This run uses the IHP SG13G2 PDK with a modified .lib file. The gates' delay, capacitance and power values were changed, so the results differ from those of the original IHP SG13G2. The other PDK files (.lef, .gds, wire RC) are unchanged.

**config.mk**
```make
export PLATFORM = ihp-sg13g2
export DESIGN_NAME = reg_file_mp
export DESIGN_NICKNAME = d
export VERILOG_FILES = /design/src/rtl/reg_file_mp.sv
export SDC_FILE = /design/constraint.sdc
export NUM_CORES = 2
export LEC_CHECK = 0
export BUFFER_PORTS_ARGS = -buffer_cell sg13g2_buf_2
export CORE_MARGIN = 22
export CORE_UTILIZATION = 46
export DETAILED_ROUTE_END_ITERATION = 10
export LIB_FILES = /design/modified/sg13g2_stdcell_typ_1p20V_25C.lib
export PLACE_DENSITY = 0.65
export SLEW_MARGIN = 20
export SYNTH_ARGS = -nofsm -noshare
export SYNTH_HDL_FRONTEND = slang
export SYNTH_SLANG_ARGS = --single-unit
```
**constraint.sdc**
```tcl
create_clock -name clk -period 2.5 [get_ports clk]
set_input_delay 0.5 -clock clk [delete_from_list [all_inputs] [get_ports clk]]
set_output_delay 0.5 -clock clk [all_outputs]
set_load 0.1 [all_outputs]
```
**src/rtl/reg_file_mp.sv**
```systemverilog
// rtl/reg_file_mp.sv - multi-port register file with reservation (pending) tracking
// Optional same-cycle write-to-read bypass enabled by defining REG_FILE_BYPASS_EN.
module reg_file_mp #(
   parameter int DATA_WIDTH = 32,
   parameter int ADDR_WIDTH = 5
) (
   input  logic                  clk,
   input  logic                  reset,
   input  logic                  clk_enable,
   input  logic [ADDR_WIDTH-1:0] read_reg_a,
   input  logic [ADDR_WIDTH-1:0] read_reg_b,
   output logic [DATA_WIDTH-1:0] read_data_a,
   output logic [DATA_WIDTH-1:0] read_data_b,
   output logic                  read_pend_a,
   output logic                  read_pend_b,
   input  logic                  write0_enable,
   input  logic [ADDR_WIDTH-1:0] write0_reg,
   input  logic [DATA_WIDTH-1:0] write0_data,
   input  logic                  write1_enable,
   input  logic [ADDR_WIDTH-1:0] write1_reg,
   input  logic [DATA_WIDTH-1:0] write1_data,
   input  logic                  rsv_enable,
   input  logic [ADDR_WIDTH-1:0] rsv_reg,
   output logic [ADDR_WIDTH:0]   pend_count,
   output logic [DATA_WIDTH-1:0] register_v0
);

   localparam int DEPTH = 2 ** ADDR_WIDTH;

   logic [DATA_WIDTH-1:0] mem [DEPTH];
   logic [DEPTH-1:0]      pend;
   logic [DEPTH-1:0]      pend_next;
   logic [ADDR_WIDTH:0]   count_next;
   logic                  upd;
   logic [ADDR_WIDTH-1:0] rd_idx [2];
   logic [DATA_WIDTH-1:0] rd_data [2];
   logic                  rd_pend [2];

   assign upd = clk_enable && !reset;

   // Reservation is applied after the write clear so a same-cycle reserve wins (new producer).
   always_comb begin
      pend_next = pend;
      if (upd) begin
         for (int r = 1; r < DEPTH; r++) begin
            if ((write0_enable && write0_reg == ADDR_WIDTH'(r)) ||
                (write1_enable && write1_reg == ADDR_WIDTH'(r)))
               pend_next[r] = 1'b0;
            if (rsv_enable && rsv_reg == ADDR_WIDTH'(r))
               pend_next[r] = 1'b1;
         end
      end
   end

   always_comb begin
      count_next = '0;
      for (int r = 0; r < DEPTH; r++)
         count_next = count_next + {{ADDR_WIDTH{1'b0}}, pend_next[r]};
   end

   always_ff @(posedge clk) begin
      if (reset) begin
         for (int r = 0; r < DEPTH; r++)
            mem[r] <= '0;
         pend       <= '0;
         pend_count <= '0;
      end else if (clk_enable) begin
         if (write0_enable && write0_reg != '0)
            mem[write0_reg] <= write0_data;
         // Port 1 assigned last so it wins a same-index collision.
         if (write1_enable && write1_reg != '0)
            mem[write1_reg] <= write1_data;
         pend       <= pend_next;
         pend_count <= count_next;
      end
   end

   assign rd_idx[0] = read_reg_a;
   assign rd_idx[1] = read_reg_b;

   always_comb begin
      for (int p = 0; p < 2; p++) begin
         rd_data[p] = (rd_idx[p] == '0) ? '0 : mem[rd_idx[p]];
         rd_pend[p] = (rd_idx[p] == '0) ? 1'b0 : pend[rd_idx[p]];
`ifdef REG_FILE_BYPASS_EN
         if (upd && rd_idx[p] != '0) begin
            if (write1_enable && write1_reg == rd_idx[p]) begin
               rd_data[p] = write1_data;
               rd_pend[p] = rsv_enable && rsv_reg == rd_idx[p];
            end else if (write0_enable && write0_reg == rd_idx[p]) begin
               rd_data[p] = write0_data;
               rd_pend[p] = rsv_enable && rsv_reg == rd_idx[p];
            end
         end
`endif
      end
   end

   assign read_data_a = rd_data[0];
   assign read_data_b = rd_data[1];
   assign read_pend_a = rd_pend[0];
   assign read_pend_b = rd_pend[1];
   assign register_v0 = mem[2];

endmodule

```
**ihp-sg13g2_excerpts/config.mk**
```make
# Excerpt of ihp-sg13g2/config.mk
# A value set with ?= is a default, which the design's own settings replace.
export DONT_USE_CELLS += \
sg13g2_lgcp_1 \
sg13g2_sighold \
sg13g2_slgcp_1 \
sg13g2_dfrbp_2
export IO_PLACER_V ?= Metal2
export IO_PLACER_H ?= Metal3
export MIN_ROUTING_LAYER    ?= Metal2
export MAX_ROUTING_LAYER    ?= Metal5
```
**ihp-sg13g2_excerpts/tech.lef**
```lef
# Excerpt of ihp-sg13g2/lef/sg13g2_tech.lef
LAYER Metal2
  TYPE ROUTING ;
  DIRECTION VERTICAL ;
  PITCH 0.48 ;
  WIDTH 0.20 ;
END Metal2
LAYER Metal3
  TYPE ROUTING ;
  DIRECTION HORIZONTAL ;
  PITCH 0.42 ;
  WIDTH 0.20 ;
END Metal3
LAYER Metal4
  TYPE ROUTING ;
  DIRECTION VERTICAL ;
  PITCH 0.48 ;
  WIDTH 0.20 ;
END Metal4
LAYER Metal5
  TYPE ROUTING ;
  DIRECTION HORIZONTAL ;
  PITCH 0.42 ;
  WIDTH 0.20 ;
END Metal5
# Excerpt of ihp-sg13g2/lef/sg13g2_stdcell.lef
SITE CoreSite
  CLASS CORE ;
  SIZE 0.48 BY 3.78 ;
END CoreSite
```
**ihp-sg13g2_excerpts/setRC.tcl**
```tcl
# Excerpt of ihp-sg13g2/setRC.tcl
# kohm/um and pF/um, for estimates until the routed wires are extracted.
set_layer_rc -layer Metal2 -resistance 2.53519E-03 -capacitance 1.69121E-04
set_layer_rc -layer Metal3 -resistance 1.54329E-03 -capacitance 1.82832E-04
set_layer_rc -layer Metal4 -resistance 6.31424E-04 -capacitance 1.66454E-04
set_layer_rc -layer Metal5 -resistance 6.84051E-04 -capacitance 8.57431E-05
set_wire_rc -signal -resistance 2.07259E-03 -capacitance 1.73072E-04
set_wire_rc -clock -resistance 2.48603E-03 -capacitance 1.44812E-04
```
**ihp-sg13g2_excerpts/modified/cells.lib**
```liberty
/* modified .lib (not the original values) */
/* An excerpt, not the whole library; the values are the modified ones that the flow read. It holds,
   for a selection of cell families, the type with the most instances after synthesis. Some cells of
   the worst setup path after synthesis are included. Delay tables are given for some arcs of that
   path, cut to the rows and columns near its slews and loads. Where several tables fit an arc's
   edges, the slowest sets its delay; tables that set no delay on this path are left out. The other
   tables are samples, cut to their first index points. Other cells, attributes and tables are
   omitted. */
/* /design/modified/sg13g2_stdcell_typ_1p20V_25C.lib (modified) */
library (sg13g2_stdcell_typ_1p20V_25C) {
  delay_model : table_lookup;
  capacitive_load_unit (1,pf);
  leakage_power_unit : "1pW";
  time_unit : "1ns";
  voltage_unit : "1V";
  nom_voltage : 1.2;
  power_lut_template (POWER_7x7ds1) {
    variable_1 : input_transition_time;
    variable_2 : total_output_net_capacitance;
  }
  lu_table_template (TIMING_DELAY_7x7ds1) {
    variable_1 : input_net_transition;
    variable_2 : total_output_net_capacitance;
  }
  power_lut_template (passive_POWER_7x1ds1) {
    variable_1 : input_transition_time;
  }
  cell (sg13g2_a21oi_1) {
    area : 9.072;
    cell_leakage_power : 184.308;
    pin (Y) {
      direction : "output";
      function : "!((A1*A2)+B1)";
      internal_power () {
        related_pin : "B1";
        rise_power (POWER_7x7ds1) {
          index_1 ("0.0186, 0.0966");
          index_2 ("0.001, 0.0234");
          values ( \
            "0.00220478, 0.00264468", \
            "0.00214634, 0.00240001" \
          );
        }
      }
    }
    pin (A1) {
      direction : "input";
      capacitance : 0.00253169;
    }
    pin (A2) {
      direction : "input";
      capacitance : 0.00256157;
    }
    pin (B1) {
      direction : "input";
      capacitance : 0.00241776;
    }
  }
  cell (sg13g2_a221oi_1) {
    area : 14.5152;
    pin (Y) {
      direction : "output";
      function : "!((A1*A2)+(B1*B2)+C1)";
      timing () {
        related_pin : "A2";
        timing_sense : negative_unate;
        timing_type : combinational;
        when : "(A1 * !B1 * !B2 * !C1)";
        cell_fall (TIMING_DELAY_7x7ds1) {
          index_1 ("0.0966, 0.174, 0.3294");
          index_2 ("0.001, 0.0234, 0.039");
          values ( \
            "0.0601075, 0.131009, 0.175739", \
            "0.0762103, 0.153731, 0.199772", \
            "0.100474, 0.191926, 0.242596" \
          );
        }
      }
    }
    pin (A1) {
      direction : "input";
      capacitance : 0.0024919;
    }
    pin (A2) {
      direction : "input";
      capacitance : 0.00252207;
    }
    pin (B1) {
      direction : "input";
      capacitance : 0.00245661;
    }
    pin (B2) {
      direction : "input";
      capacitance : 0.0025373;
    }
    pin (C1) {
      direction : "input";
      capacitance : 0.00239896;
    }
  }
  cell (sg13g2_and3_1) {
    area : 12.7008;
    cell_leakage_power : 219.993;
    pin (X) {
      direction : "output";
      function : "(A*B*C)";
      timing () {
        related_pin : "C";
        timing_sense : positive_unate;
        timing_type : combinational;
        cell_fall (TIMING_DELAY_7x7ds1) {
          index_1 ("0.0186, 0.0966");
          index_2 ("0.001, 0.0234");
          values ( \
            "0.0476961, 0.0881875", \
            "0.0742426, 0.11523" \
          );
        }
      }
    }
    pin (A) {
      direction : "input";
      capacitance : 0.00215536;
    }
    pin (B) {
      direction : "input";
      capacitance : 0.00213725;
    }
    pin (C) {
      direction : "input";
      capacitance : 0.00214411;
    }
  }
  cell (sg13g2_buf_1) {
    area : 7.2576;
    cell_leakage_power : 173.198;
    pin (X) {
      direction : "output";
      function : "A";
    }
    pin (A) {
      direction : "input";
      capacitance : 0.00221812;
    }
  }
  cell (sg13g2_buf_8) {
    area : 23.5872;
    pin (X) {
      direction : "output";
      function : "A";
      timing () {
        related_pin : "A";
        timing_sense : positive_unate;
        timing_type : combinational;
        cell_fall (TIMING_DELAY_7x7ds1) {
          index_1 ("0.0966, 0.174, 0.3294");
          index_2 ("0.001, 0.1872, 0.312");
          values ( \
            "0.0751485, 0.125213, 0.152047", \
            "0.0937028, 0.145391, 0.172235", \
            "0.120506, 0.175859, 0.202749" \
          );
        }
      }
    }
    pin (A) {
      direction : "input";
      capacitance : 0.00839446;
    }
  }
  cell (sg13g2_dfrbpq_1) {
    area : 48.9888;
    cell_leakage_power : 724.933;
    pin (Q) {
      direction : "output";
      function : "IQ";
      timing () {
        related_pin : "CLK";
        timing_sense : non_unate;
        timing_type : rising_edge;
        cell_rise (TIMING_DELAY_7x7ds1) {
          index_1 ("0.0186, 0.0966");
          index_2 ("0.001, 0.0234");
          values ( \
            "0.0937872, 0.132934", \
            "0.11633, 0.155821" \
          );
        }
      }
    }
    pin (CLK) {
      direction : "input";
      capacitance : 0.00207726;
      internal_power () {
        rise_power (passive_POWER_7x1ds1) {
          index_1 ("0.0186, 0.0966, 0.174");
          values ( \
            "0.00729089, 0.00703593, 0.00705335" \
          );
        }
      }
    }
    pin (D) {
      direction : "input";
      capacitance : 0.00106471;
    }
    pin (RESET_B) {
      direction : "input";
      capacitance : 0.00381499;
    }
    ff (IQ,IQN) {
      clear : "RESET_B'";
      clocked_on : "CLK";
      next_state : "D";
    }
  }
  cell (sg13g2_inv_1) {
    area : 5.4432;
    cell_leakage_power : 68.6735;
    pin (Y) {
      direction : "output";
      function : "!(A)";
      timing () {
        related_pin : "A";
        timing_sense : negative_unate;
        timing_type : combinational;
        cell_rise (TIMING_DELAY_7x7ds1) {
          index_1 ("0.0186, 0.0966");
          index_2 ("0.001, 0.0234");
          values ( \
            "0.0143953, 0.0594278", \
            "0.0278834, 0.0891653" \
          );
        }
      }
    }
    pin (A) {
      direction : "input";
      capacitance : 0.00215059;
    }
  }
  cell (sg13g2_mux2_1) {
    area : 18.144;
    pin (X) {
      direction : "output";
      function : "(!S*A0)+(S*A1)";
      timing () {
        related_pin : "S";
        timing_sense : negative_unate;
        timing_type : combinational;
        when : "(A0 * !A1)";
        cell_fall (TIMING_DELAY_7x7ds1) {
          index_1 ("0.0186, 0.0966");
          index_2 ("0.001, 0.0234");
          values ( \
            "0.0859363, 0.126904", \
            "0.106635, 0.147558" \
          );
        }
      }
    }
    pin (A0) {
      direction : "input";
      capacitance : 0.00230786;
    }
    pin (A1) {
      direction : "input";
      capacitance : 0.00239423;
    }
    pin (S) {
      direction : "input";
      capacitance : 0.00419176;
    }
  }
  cell (sg13g2_mux4_1) {
    area : 38.1024;
    cell_leakage_power : 469.625;
    pin (X) {
      direction : "output";
      function : "(A0*(!S0*!S1))+(A1*(S0*!S1))+(A2*(!S0*S1))+(A3*(S0*S1))";
      internal_power () {
        related_pin : "S1";
        rise_power (POWER_7x7ds1) {
          index_1 ("0.0186, 0.0966");
          index_2 ("0.001, 0.0234, 0.039");
          values ( \
            "0.00587481, 0.00611118, 0.00614728", \
            "0.0061066, 0.00639289, 0.0064117" \
          );
        }
      }
    }
    pin (A0) {
      direction : "input";
      capacitance : 0.00230939;
    }
    pin (A1) {
      direction : "input";
      capacitance : 0.00229058;
    }
    pin (A2) {
      direction : "input";
      capacitance : 0.00230827;
    }
    pin (A3) {
      direction : "input";
      capacitance : 0.00235953;
    }
    pin (S0) {
      direction : "input";
      capacitance : 0.00684649;
    }
    pin (S1) {
      direction : "input";
      capacitance : 0.00416498;
    }
  }
  cell (sg13g2_nand2_1) {
    area : 7.2576;
    cell_leakage_power : 61.7467;
    pin (Y) {
      direction : "output";
      function : "!(A*B)";
    }
    pin (A) {
      direction : "input";
      capacitance : 0.00314566;
    }
    pin (B) {
      direction : "input";
      capacitance : 0.00324615;
    }
  }
  cell (sg13g2_nand4_1) {
    area : 10.8864;
    pin (Y) {
      direction : "output";
      function : "!(A*B*C*D)";
      timing () {
        related_pin : "C";
        timing_sense : negative_unate;
        timing_type : combinational;
        cell_fall (TIMING_DELAY_7x7ds1) {
          index_1 ("0.0186, 0.0966, 0.174");
          index_2 ("0.001, 0.0234");
          values ( \
            "0.0665193, 0.215976", \
            "0.0880656, 0.241166", \
            "0.103121, 0.263063" \
          );
        }
      }
    }
    pin (A) {
      direction : "input";
      capacitance : 0.00312942;
    }
    pin (B) {
      direction : "input";
      capacitance : 0.00328127;
    }
    pin (C) {
      direction : "input";
      capacitance : 0.00330169;
    }
    pin (D) {
      direction : "input";
      capacitance : 0.00326928;
    }
  }
  cell (sg13g2_nor3_1) {
    area : 9.072;
    cell_leakage_power : 98.8875;
    pin (Y) {
      direction : "output";
      function : "!(A+B+C)";
    }
    pin (A) {
      direction : "input";
      capacitance : 0.00283032;
    }
    pin (B) {
      direction : "input";
      capacitance : 0.00284092;
    }
    pin (C) {
      direction : "input";
      capacitance : 0.00272483;
    }
  }
  cell (sg13g2_nor4_2) {
    area : 21.7728;
    pin (Y) {
      direction : "output";
      function : "!(A+B+C+D)";
      timing () {
        related_pin : "A";
        timing_sense : negative_unate;
        timing_type : combinational;
        cell_rise (TIMING_DELAY_7x7ds1) {
          index_1 ("0.0186, 0.0966");
          index_2 ("0.001, 0.0468");
          values ( \
            "0.0900752, 0.312752", \
            "0.110695, 0.333817" \
          );
        }
      }
    }
    pin (A) {
      direction : "input";
      capacitance : 0.00541335;
    }
    pin (B) {
      direction : "input";
      capacitance : 0.00537413;
    }
    pin (C) {
      direction : "input";
      capacitance : 0.00533174;
    }
    pin (D) {
      direction : "input";
      capacitance : 0.00520193;
    }
  }
  cell (sg13g2_o21ai_1) {
    area : 9.072;
    cell_leakage_power : 102.578;
    pin (Y) {
      direction : "output";
      function : "!((A1+A2)*B1)";
      timing () {
        related_pin : "A1";
        timing_sense : negative_unate;
        timing_type : combinational;
        cell_rise (TIMING_DELAY_7x7ds1) {
          index_1 ("0.0186, 0.0966, 0.174");
          index_2 ("0.001, 0.0234");
          values ( \
            "0.0347576, 0.116286", \
            "0.0495811, 0.133137", \
            "0.0592197, 0.147558" \
          );
        }
      }
    }
    pin (A1) {
      direction : "input";
      capacitance : 0.00242752;
    }
    pin (A2) {
      direction : "input";
      capacitance : 0.00240523;
    }
    pin (B1) {
      direction : "input";
      capacitance : 0.00231093;
    }
  }
  cell (sg13g2_or3_1) {
    area : 12.7008;
    pin (X) {
      direction : "output";
      function : "(A+B+C)";
      timing () {
        related_pin : "B";
        timing_sense : positive_unate;
        timing_type : combinational;
        cell_rise (TIMING_DELAY_7x7ds1) {
          index_1 ("0.0186, 0.0966");
          index_2 ("0.001, 0.0234");
          values ( \
            "0.0334477, 0.0694726", \
            "0.0544563, 0.0908177" \
          );
        }
      }
    }
    pin (A) {
      direction : "input";
      capacitance : 0.00272394;
    }
    pin (B) {
      direction : "input";
      capacitance : 0.00265401;
    }
    pin (C) {
      direction : "input";
      capacitance : 0.00252323;
    }
  }
  cell (sg13g2_or4_1) {
    area : 14.5152;
    cell_leakage_power : 107.975;
    pin (X) {
      direction : "output";
      function : "(A+B+C+D)";
    }
    pin (A) {
      direction : "input";
      capacitance : 0.00271724;
    }
    pin (B) {
      direction : "input";
      capacitance : 0.00262201;
    }
    pin (C) {
      direction : "input";
      capacitance : 0.00258761;
    }
    pin (D) {
      direction : "input";
      capacitance : 0.0025014;
    }
  }
  cell (sg13g2_tiehi) {
    area : 7.2576;
    cell_leakage_power : 66.776;
    pin (L_HI) {
      direction : "output";
      function : "1";
    }
  }
  cell (sg13g2_xnor2_1) {
    area : 14.5152;
    cell_leakage_power : 220.087;
    pin (Y) {
      direction : "output";
      function : "!(A^B)";
      timing () {
        related_pin : "B";
        timing_sense : positive_unate;
        timing_type : combinational;
        when : "A";
        cell_rise (TIMING_DELAY_7x7ds1) {
          index_1 ("0.0186, 0.0966");
          index_2 ("0.001, 0.0234");
          values ( \
            "0.0496925, 0.0984741", \
            "0.0732416, 0.123123" \
          );
        }
      }
    }
    pin (A) {
      direction : "input";
      capacitance : 0.00511583;
    }
    pin (B) {
      direction : "input";
      capacitance : 0.00463036;
    }
  }
}
```
The following results are with the modified .lib, not the original.
=== Word-level counts from Yosys, hierarchy flattened ===
Memory sizes are Yosys's and may differ from the RTL's.
Cells that the tools add are included.

* Add/subtract/negate cells: 30
* Magnitude comparators: 2
* Equal/unequal tests: 93
* Mux-type cells: 87
* Reduce and logical (&&, ||, !) cells: 134

{| class="wikitable"
|+ Operator list
! kind !! count
|-
| $eq A5 B5 Y1 const B || 48
|-
| $add A6 B1 Y6 || 25
|-
| $mux W32 || 4
|-
| $eq A5 B4 Y1 const B || 24
|-
| $logic_and A1 B1 Y1 || 96
|-
| $mux W1 || 78
|-
| $reduce_or A32 Y1 || 2
|-
| $eq A5 B3 Y1 const B || 12
|-
| $logic_or A1 B1 Y1 || 31
|-
| $mux W31 || 1
|-
| $eq A5 B2 Y1 const B || 6
|-
| $eq A5 B1 Y1 const B || 3
|-
| $lt A5 B6 Y1 const B || 2
|-
| $bmux W1 S5 || 2
|-
| $logic_not A5 Y1 || 2
|-
| $mux W5 || 2
|-
| $reduce_bool A5 Y1 || 2
|-
| $add A5 B1 Y6 || 1
|-
| $add A4 B1 Y5 || 1
|-
| $add A3 B1 Y4 || 1
|-
| $add A2 B1 Y3 || 1
|-
| $add A1 B1 Y2 || 1
|-
| $logic_not A1 Y1 || 1
|}

* Bits in registers: 37
* RAM bits: 1024
* Word-level logic and storage cells: 349
* Memories kept: 1

{| class="wikitable"
|+ Memory list
! name !! depth !! bits a word !! read ports !! clocked after Yosys merged registers in !! write ports !! RTL line !! RTL
|-
| mem || 32 || 32 || 3 || 0 || 32 || 30 || <nowiki>logic [DATA_WIDTH-1:0] mem [DEPTH];</nowiki>
|}

=== Depth between registers and ports, before layout ===
* Depth after elaboration: 36
* Depth in mapped cells: 28

=== Worst setup path after synthesis ===
OpenSTA, ideal clock, no wires.

* Kind: input-to-reg
* Start: input port clk_enable
* End: register pend_count[3]
* Library setup time: 0.073 ns
* Arrival time: 2.423 ns
* Required time: 2.427 ns
* Setup slack: 0.005 ns
* Stages: 27
* Cell sequence: buf_8 -> buf_16 -> nor2b_2 -> buf_8 -> nand4_1 -> buf_8 -> and3_2 -> a221oi_1 -> buf_2 -> or3_1 -> buf_2 -> a21oi_2 -> nor4_2 -> xor2_1 -> buf_4 -> xnor2_1 -> xnor2_1 -> buf_4 -> mux2_1 -> buf_1 -> nor4_1 -> nor4_2 -> nor4_2 -> a221oi_1 -> buf_4 -> and3_1 -> nor3_2

* Longest elaborated chain between the ends: 32

{| class="wikitable"
|+ Ends and longest elaborated chain
! element !! RTL line !! RTL
|-
| start, declared || 9 || <nowiki>input logic clk_enable,</nowiki>
|-
| $logic_and A1 B1 Y1 || 39 || <nowiki>assign upd = clk_enable && !reset;</nowiki>
|-
| $mux W31 || 44 || <nowiki>if (upd) begin</nowiki>
|-
| $add A1 B1 Y2 || 58 || <nowiki>count_next = count_next + {{ADDR_WIDTH{1'b0}}, pend_next[r]};</nowiki>
|-
| $add A2 B1 Y3 || 58 ||
|-
| $add A3 B1 Y4 || 58 ||
|-
| $add A4 B1 Y5 || 58 ||
|-
| $add A5 B1 Y6 || 58 ||
|-
| $add A6 B1 Y6 (25 in series) || 58 ||
|-
| end signal, assigned || 74 || <nowiki>pend_count <= count_next;</nowiki>
|-
| end, declared || 24 || <nowiki>output logic [ADDR_WIDTH:0] pend_count,</nowiki>
|}

Several ways; a longest one is shown, not always the timed one.
A chain may end at the register's enable or synchronous reset.

=== Worst setup path after layout ===
* Start: input port reset
* End: register pend_count[3]

* Longest elaborated chain between the ends: 33

{| class="wikitable"
|+ Ends and longest elaborated chain
! element !! RTL line !! RTL
|-
| start, declared || 8 || <nowiki>input logic reset,</nowiki>
|-
| $logic_not A1 Y1 || 39 ||
|-
| $logic_and A1 B1 Y1 || 39 ||
|-
| $mux W31 || 44 ||
|-
| $add A1 B1 Y2 || 58 ||
|-
| $add A2 B1 Y3 || 58 ||
|-
| $add A3 B1 Y4 || 58 ||
|-
| $add A4 B1 Y5 || 58 ||
|-
| $add A5 B1 Y6 || 58 ||
|-
| $add A6 B1 Y6 (25 in series) || 58 ||
|}

Several ways; a longest one is shown, not always the timed one.

=== Use of the excerpt's cells after synthesis ===
{| class="wikitable"
|+ Cells by type
! cell type !! count !! area of all instances (µm²)
|-
| a21oi_1 || 1399 || 12691.7
|-
| buf_1 || 1070 || 7765.6
|-
| dfrbpq_1 || 1028 || 50360.5
|-
| inv_1 || 783 || 4262.0
|-
| nor3_1 || 744 || 6749.6
|-
| nand2_1 || 719 || 5218.2
|-
| o21ai_1 || 693 || 6286.9
|-
| mux4_1 || 579 || 22061.3
|-
| and3_1 || 298 || 3784.8
|-
| mux2_1 || 150 || 2721.6
|-
| xnor2_1 || 30 || 435.5
|-
| nand4_1 || 23 || 250.4
|-
| a221oi_1 || 19 || 275.8
|-
| buf_8 || 16 || 377.4
|-
| nor4_2 || 14 || 304.8
|-
| or4_1 || 12 || 174.2
|-
| or3_1 || 12 || 152.4
|-
| tiehi || 1 || 7.3
|-
| other types (24) || 772 || 6926.5
|-
| total || 8362 || 130806.5
|}

=== Cell delays on the worst setup path before layout ===
OpenSTA, ideal clock, no wires.

* Kind: input-to-reg
* Input arrival: 0.5000 ns

{| class="wikitable"
|+ Arcs
! cell type !! arc !! edge in and out !! slew at the input (ns) !! load capacitance (pF) !! arc delay (ns) !! arrival at the output (ns)
|-
| buf_8 || A -> X || rise -> rise || 0.0000 || 0.0238 || 0.0418 || 0.5418
|-
| buf_16 || A -> X || rise -> rise || 0.0184 || 0.0335 || 0.0467 || 0.5886
|-
| nor2b_2 || B_N -> Y || rise -> rise || 0.0167 || 0.0085 || 0.0809 || 0.6695
|-
| buf_8 || A -> X || rise -> rise || 0.0436 || 0.0171 || 0.0558 || 0.7252
|-
| nand4_1 || C -> Y || rise -> fall || 0.0174 || 0.0082 || 0.1146 || 0.8398
|-
| buf_8 || A -> X || fall -> fall || 0.1080 || 0.0160 || 0.0819 || 0.9218
|-
| and3_2 || C -> X || fall -> fall || 0.0186 || 0.0023 || 0.0579 || 0.9797
|-
| a221oi_1 || C1 -> Y || fall -> rise || 0.0150 || 0.0026 || 0.0486 || 1.0283
|-
| buf_2 || A -> X || rise -> rise || 0.0698 || 0.0158 || 0.0776 || 1.1059
|-
| or3_1 || B -> X || rise -> rise || 0.0341 || 0.0026 || 0.0402 || 1.1461
|-
| buf_2 || A -> X || rise -> rise || 0.0128 || 0.0125 || 0.0532 || 1.1993
|-
| a21oi_2 || A2 -> Y || rise -> fall || 0.0279 || 0.0081 || 0.0403 || 1.2396
|-
| (+3 left out) || n/a || n/a || n/a || n/a || n/a || n/a
|-
| xnor2_1 || B -> Y || rise -> rise || 0.0287 || 0.0046 || 0.0607 || 1.5698
|-
| xnor2_1 || B -> Y || rise -> rise || 0.0534 || 0.0038 || 0.0663 || 1.6361
|-
| buf_4 || A -> X || rise -> rise || 0.0488 || 0.0232 || 0.0789 || 1.7150
|-
| mux2_1 || S -> X || rise -> fall || 0.0309 || 0.0022 || 0.0914 || 1.8064
|-
| buf_1 || A -> X || fall -> fall || 0.0203 || 0.0106 || 0.0579 || 1.8643
|-
| nor4_1 || C -> Y || fall -> rise || 0.0319 || 0.0054 || 0.1245 || 1.9888
|-
| nor4_2 || B -> Y || rise -> fall || 0.1232 || 0.0084 || 0.0640 || 2.0529
|-
| nor4_2 || A -> Y || fall -> rise || 0.0406 || 0.0077 || 0.1285 || 2.1814
|-
| a221oi_1 || A2 -> Y || rise -> fall || 0.1034 || 0.0035 || 0.0694 || 2.2508
|-
| buf_4 || A -> X || fall -> fall || 0.0515 || 0.0097 || 0.0632 || 2.3140
|-
| and3_1 || C -> X || fall -> fall || 0.0179 || 0.0054 || 0.0554 || 2.3695
|-
| nor3_2 || B -> Y || fall -> rise || 0.0203 || 0.0011 || 0.0530 || 2.4225
|}

* Arrival time: 2.4225 ns
* Required time: 2.4272 ns
* Setup slack: 0.0046 ns

The following results are with the modified .lib, not the original.
==> metrics.md <==
| Metric | Value |
|---|---|
| Outcome | `complete, but fails checks` |
| Failing checks | `fanout limit` |
| I/O Buffers | `197` |
| Worst Skew | `0.00534 ns` |
| Psw | `6.88 mW` |
| Hold slack | `0.196 ns` |
| Startpoint type of the worst setup path | `primary input` |
| Number of global-route vias before repair | `66100` |
| Switching part of the total power | `19.8%` |
| Final Cycle Share | `99.7%` |
| Syn_area_per_cell | `15.6 um^2` |
| Fillers | `15600` |
| CTS Sinks | `1028` |
| Tap cells | `0` |
| WL final | `421000 um` |
| GRT overflow | `0` |
| Worst VDD drop | `0.0121 V` |
| Setup crit end kind | `flip-flop` |
| CP max FO | `6` |
| DRC viols | `0` |
| Pleak | `10500 nW` |
| Setup-failing EPs final | `0` |
| Commonest non-fill, non-tap cell in the layout | `buf_1` |
| Synth cell types | `42` |
| Cell Pwr Density | `228 nW/um^2` |
| Worst slew pin tran | `0.890 ns` |
| Final antenna-violating net count | `0` |
| Total track usage | `15.6%` |
| Max Freq | `401 MHz` |
| RePlAce Congestion | `0.576` |
| HPWL after DPL | `334000 um` |
| Initial antenna violation count | `8` |
| First-pass GRT wire length | `585000 um` |
| DIE HEIGHT | `577 um` |
| Seq/Total Area, Yosys | `38.5%` |
| Iter 0 DRT Violations | `6919` |
| Hold WC Path Type | `flip-flop to flip-flop` |
| Num CTS Buffers | `178` |
| Fin. Hold Viols | `0` |
| Most frequent cells in the layout | `1467 x buf_1, 1398 x a21oi_1, 1028 x dfrbpq_1, 1028 x tiehi, 783 x inv_1` |
| Clock root buffer | `buf_16` |
| H-tree Lvls | `5` |
| Maximum clock insertion buffer count | `4` |
| Main flop type after synthesis | `dfrbpq_1` |
| WP data arrival | `2.72 ns` |
| Critical path type | `primary input to flip-flop` |
| Synth warnings | `1` |
| Nets | `10300` |
| Max-cap violations | `0` |
| DR vias | `72600` |
| Syn Std Cell Area | `131000 um^2` |
| Worst EP required | `2.73 ns` |
| Register bit total from synthesis | `1028` |
| R2R setup slack | `0.41 ns` |
| Util after Layout | `54.2%` |
| Layout area overhead | `16.8%` |
| Starting Density | `46.4%` |
| CORE AREA | `282000 um^2` |
| DRT Pass-1 Iters | `5` |
| Clk pin slew, worst setup/hold paths | `0.02 ns` |
| Cell internal pwr | `27.9 mW` |
| Max-fanout violation count | `3` |
| Worst slew margin | `64.5%` |
| Final Slew Violations | `0` |
| Share of layout cells above drive strength 1 | `6.05%` |
| Clock Power Share | `48.5%` |
| Io pins | `199` |
| Row Count | `140` |
| Sequential Power Share | `43.0%` |
| Die area | `333000 um^2` |
| Vias per std cell | `7.08` |
| Width of the die | `577 um` |
| Comb power frac | `8.5%` |
| Worst-Skew Late Latency | `0.31 ns` |
| Largest net degree at the start of global routing | `17` |
| Routed len/inst | `41.0 um` |
| Post-synthesis cell count | `8362` |
| Final Critical Period | `2.49 ns` |
| CTS tree | `done` |
[worst max-delay path: stages]
cell      delay [ns]
buf_2           0.07
buf_2           0.06
nor2b_1         0.04
buf_2           0.08
nand4_1         0.17
and3_2          0.10
a221oi_1        0.15
buf_1           0.10
nor4_1          0.04
a221oi_1        0.10
buf_2           0.09
xnor2_1         0.06
xnor2_1         0.09
xnor2_1         0.11
xnor2_1         0.15
nand3_1         0.21
buf_1           0.09
a221oi_1        0.11
nor3_2          0.05
nor4_2          0.09
a221oi_1        0.07
buf_2           0.07
and3_1          0.06
nor3_2          0.06
[sequential cells by signal, indices dropped and copies added (netlist names)]
register	cells
mem	992
pend	31
pend_count	5
[cell usage after synthesis (2+ instances only)]
master	number	share of area, %
mux4_1	579	17
a221oi_1	19	0.21
and3_2	3	0.029
nor3_2	7	0.087
a21o_1	11	0.11
nor4_1	20	0.17
nor2_1	422	2.3
a21oi_2	6	0.067
nor4_2	14	0.23
buf_1	1070	5.9
mux2_1	150	2.1
xnor2_1	30	0.33
o21ai_1	693	4.8
nor2_2	5	0.042
buf_2	54	0.37
buf_8	16	0.29
nand2b_1	24	0.17
xor2_1	7	0.078
and2_1	29	0.20
buf_4	41	0.45
nand4_1	23	0.19
or2_1	9	0.062
a22oi_1	71	0.59
and3_1	298	2.9
nor3_1	744	5.2
or3_1	12	0.12
and4_1	4	0.044
nand2b_2	2	0.022
nor2b_2	4	0.039
inv_1	783	3.3
a21oi_1	1399	9.7
nand3_1	20	0.14
nand2_1	719	4.0
nand3b_1	7	0.068
nor2b_1	18	0.12
nand2_2	5	0.042
dfrbpq_1	1028	38
or4_1	12	0.13
[final timing paths]
path,end,startpoint,depth (start not counted)
hold reg to reg,pend_count[4],pend_count[4],2
hold / removal,pend_count[4],pend_count[4],2
setup reg to reg,pend_count[3],pend[22],19
setup / recovery,pend_count[3],reset,24
[cell families (layout without fill, tap and decap cells)]
family	count (synthesis)	after routing	synth area share, %
buffers and inverters	1965	2817	10.3
flip-flops	1028	1028	38.5
other	2	1039	0.0111
XOR/XNOR	37	37	0.411
AO/OA/AOI/OAI	2199	2199	15.5
AND/OR/NAND/NOR	2402	2402	16.3
multiplexers	729	729	18.9
[power by group through the flow]
| stage | Sequential (mW) | Clock [mW] | Combinational (mW) |
|---|---|---|---|
| floorplan | 15.0 | 0 | 1.97 |
| global placement | 15.0 | 0 | 2.84 |
| detailed placement | 15.0 | 0 | 2.86 |
| CTS | 14.9 | 16.8 | 2.87 |
| global route | 15.0 | 17.4 | 3.10 |
| finish | 15.0 | 16.9 | 2.95 |
[layer usage]
| layer | vias up | routed length (um) | track usage [%] |
|---|---|---|---|
| Metal1 | 33200 | - | - |
| Metal2 | 34400 | 189000 | 36.9 |
| Metal3 | 4760 | 181000 | 24.5 |
| Metal4 | 200 | 47300 | 2.32 |
| Metal5 | - | 2830 | 0.208 |
[layout make-up]
type,instances,area (um^2),share of cell area [%]
Timing Repair Buffer,1853,15500,10.2
Antenna cell,10,54.4,0.0356
Sequential cell,1028,50400,33.0
Clock buffer,181,8150,5.33
Tie cell,1029,7470,4.89
Inverter,783,4260,2.79
Multi-Input combinational cell,5367,66900,43.8
[stage by stage]
stage	setup TNS, ns	instances	cell area [um^2]	power (mW)	setup slack, ns
after floorplan	0	9389	138000	17.0	0.00464
after global placement	-0.593	10000	144000	17.9	-0.219
after CTS	0	10200	153000	34.6	0.170
after global routing	-0.0378	10200	153000	35.5	-0.0267
after detailed placement	-0.653	10000	144000	17.9	-0.239
final	0	10300	153000	34.8	0.00638
[timing repair]
action	in CTS	in global routing
setup buffers	0	16
endpoints found under the setup margin	0	3
hold buffers	0	0
gates resized for setup	0	6
(Power assumes the default switching activity.)
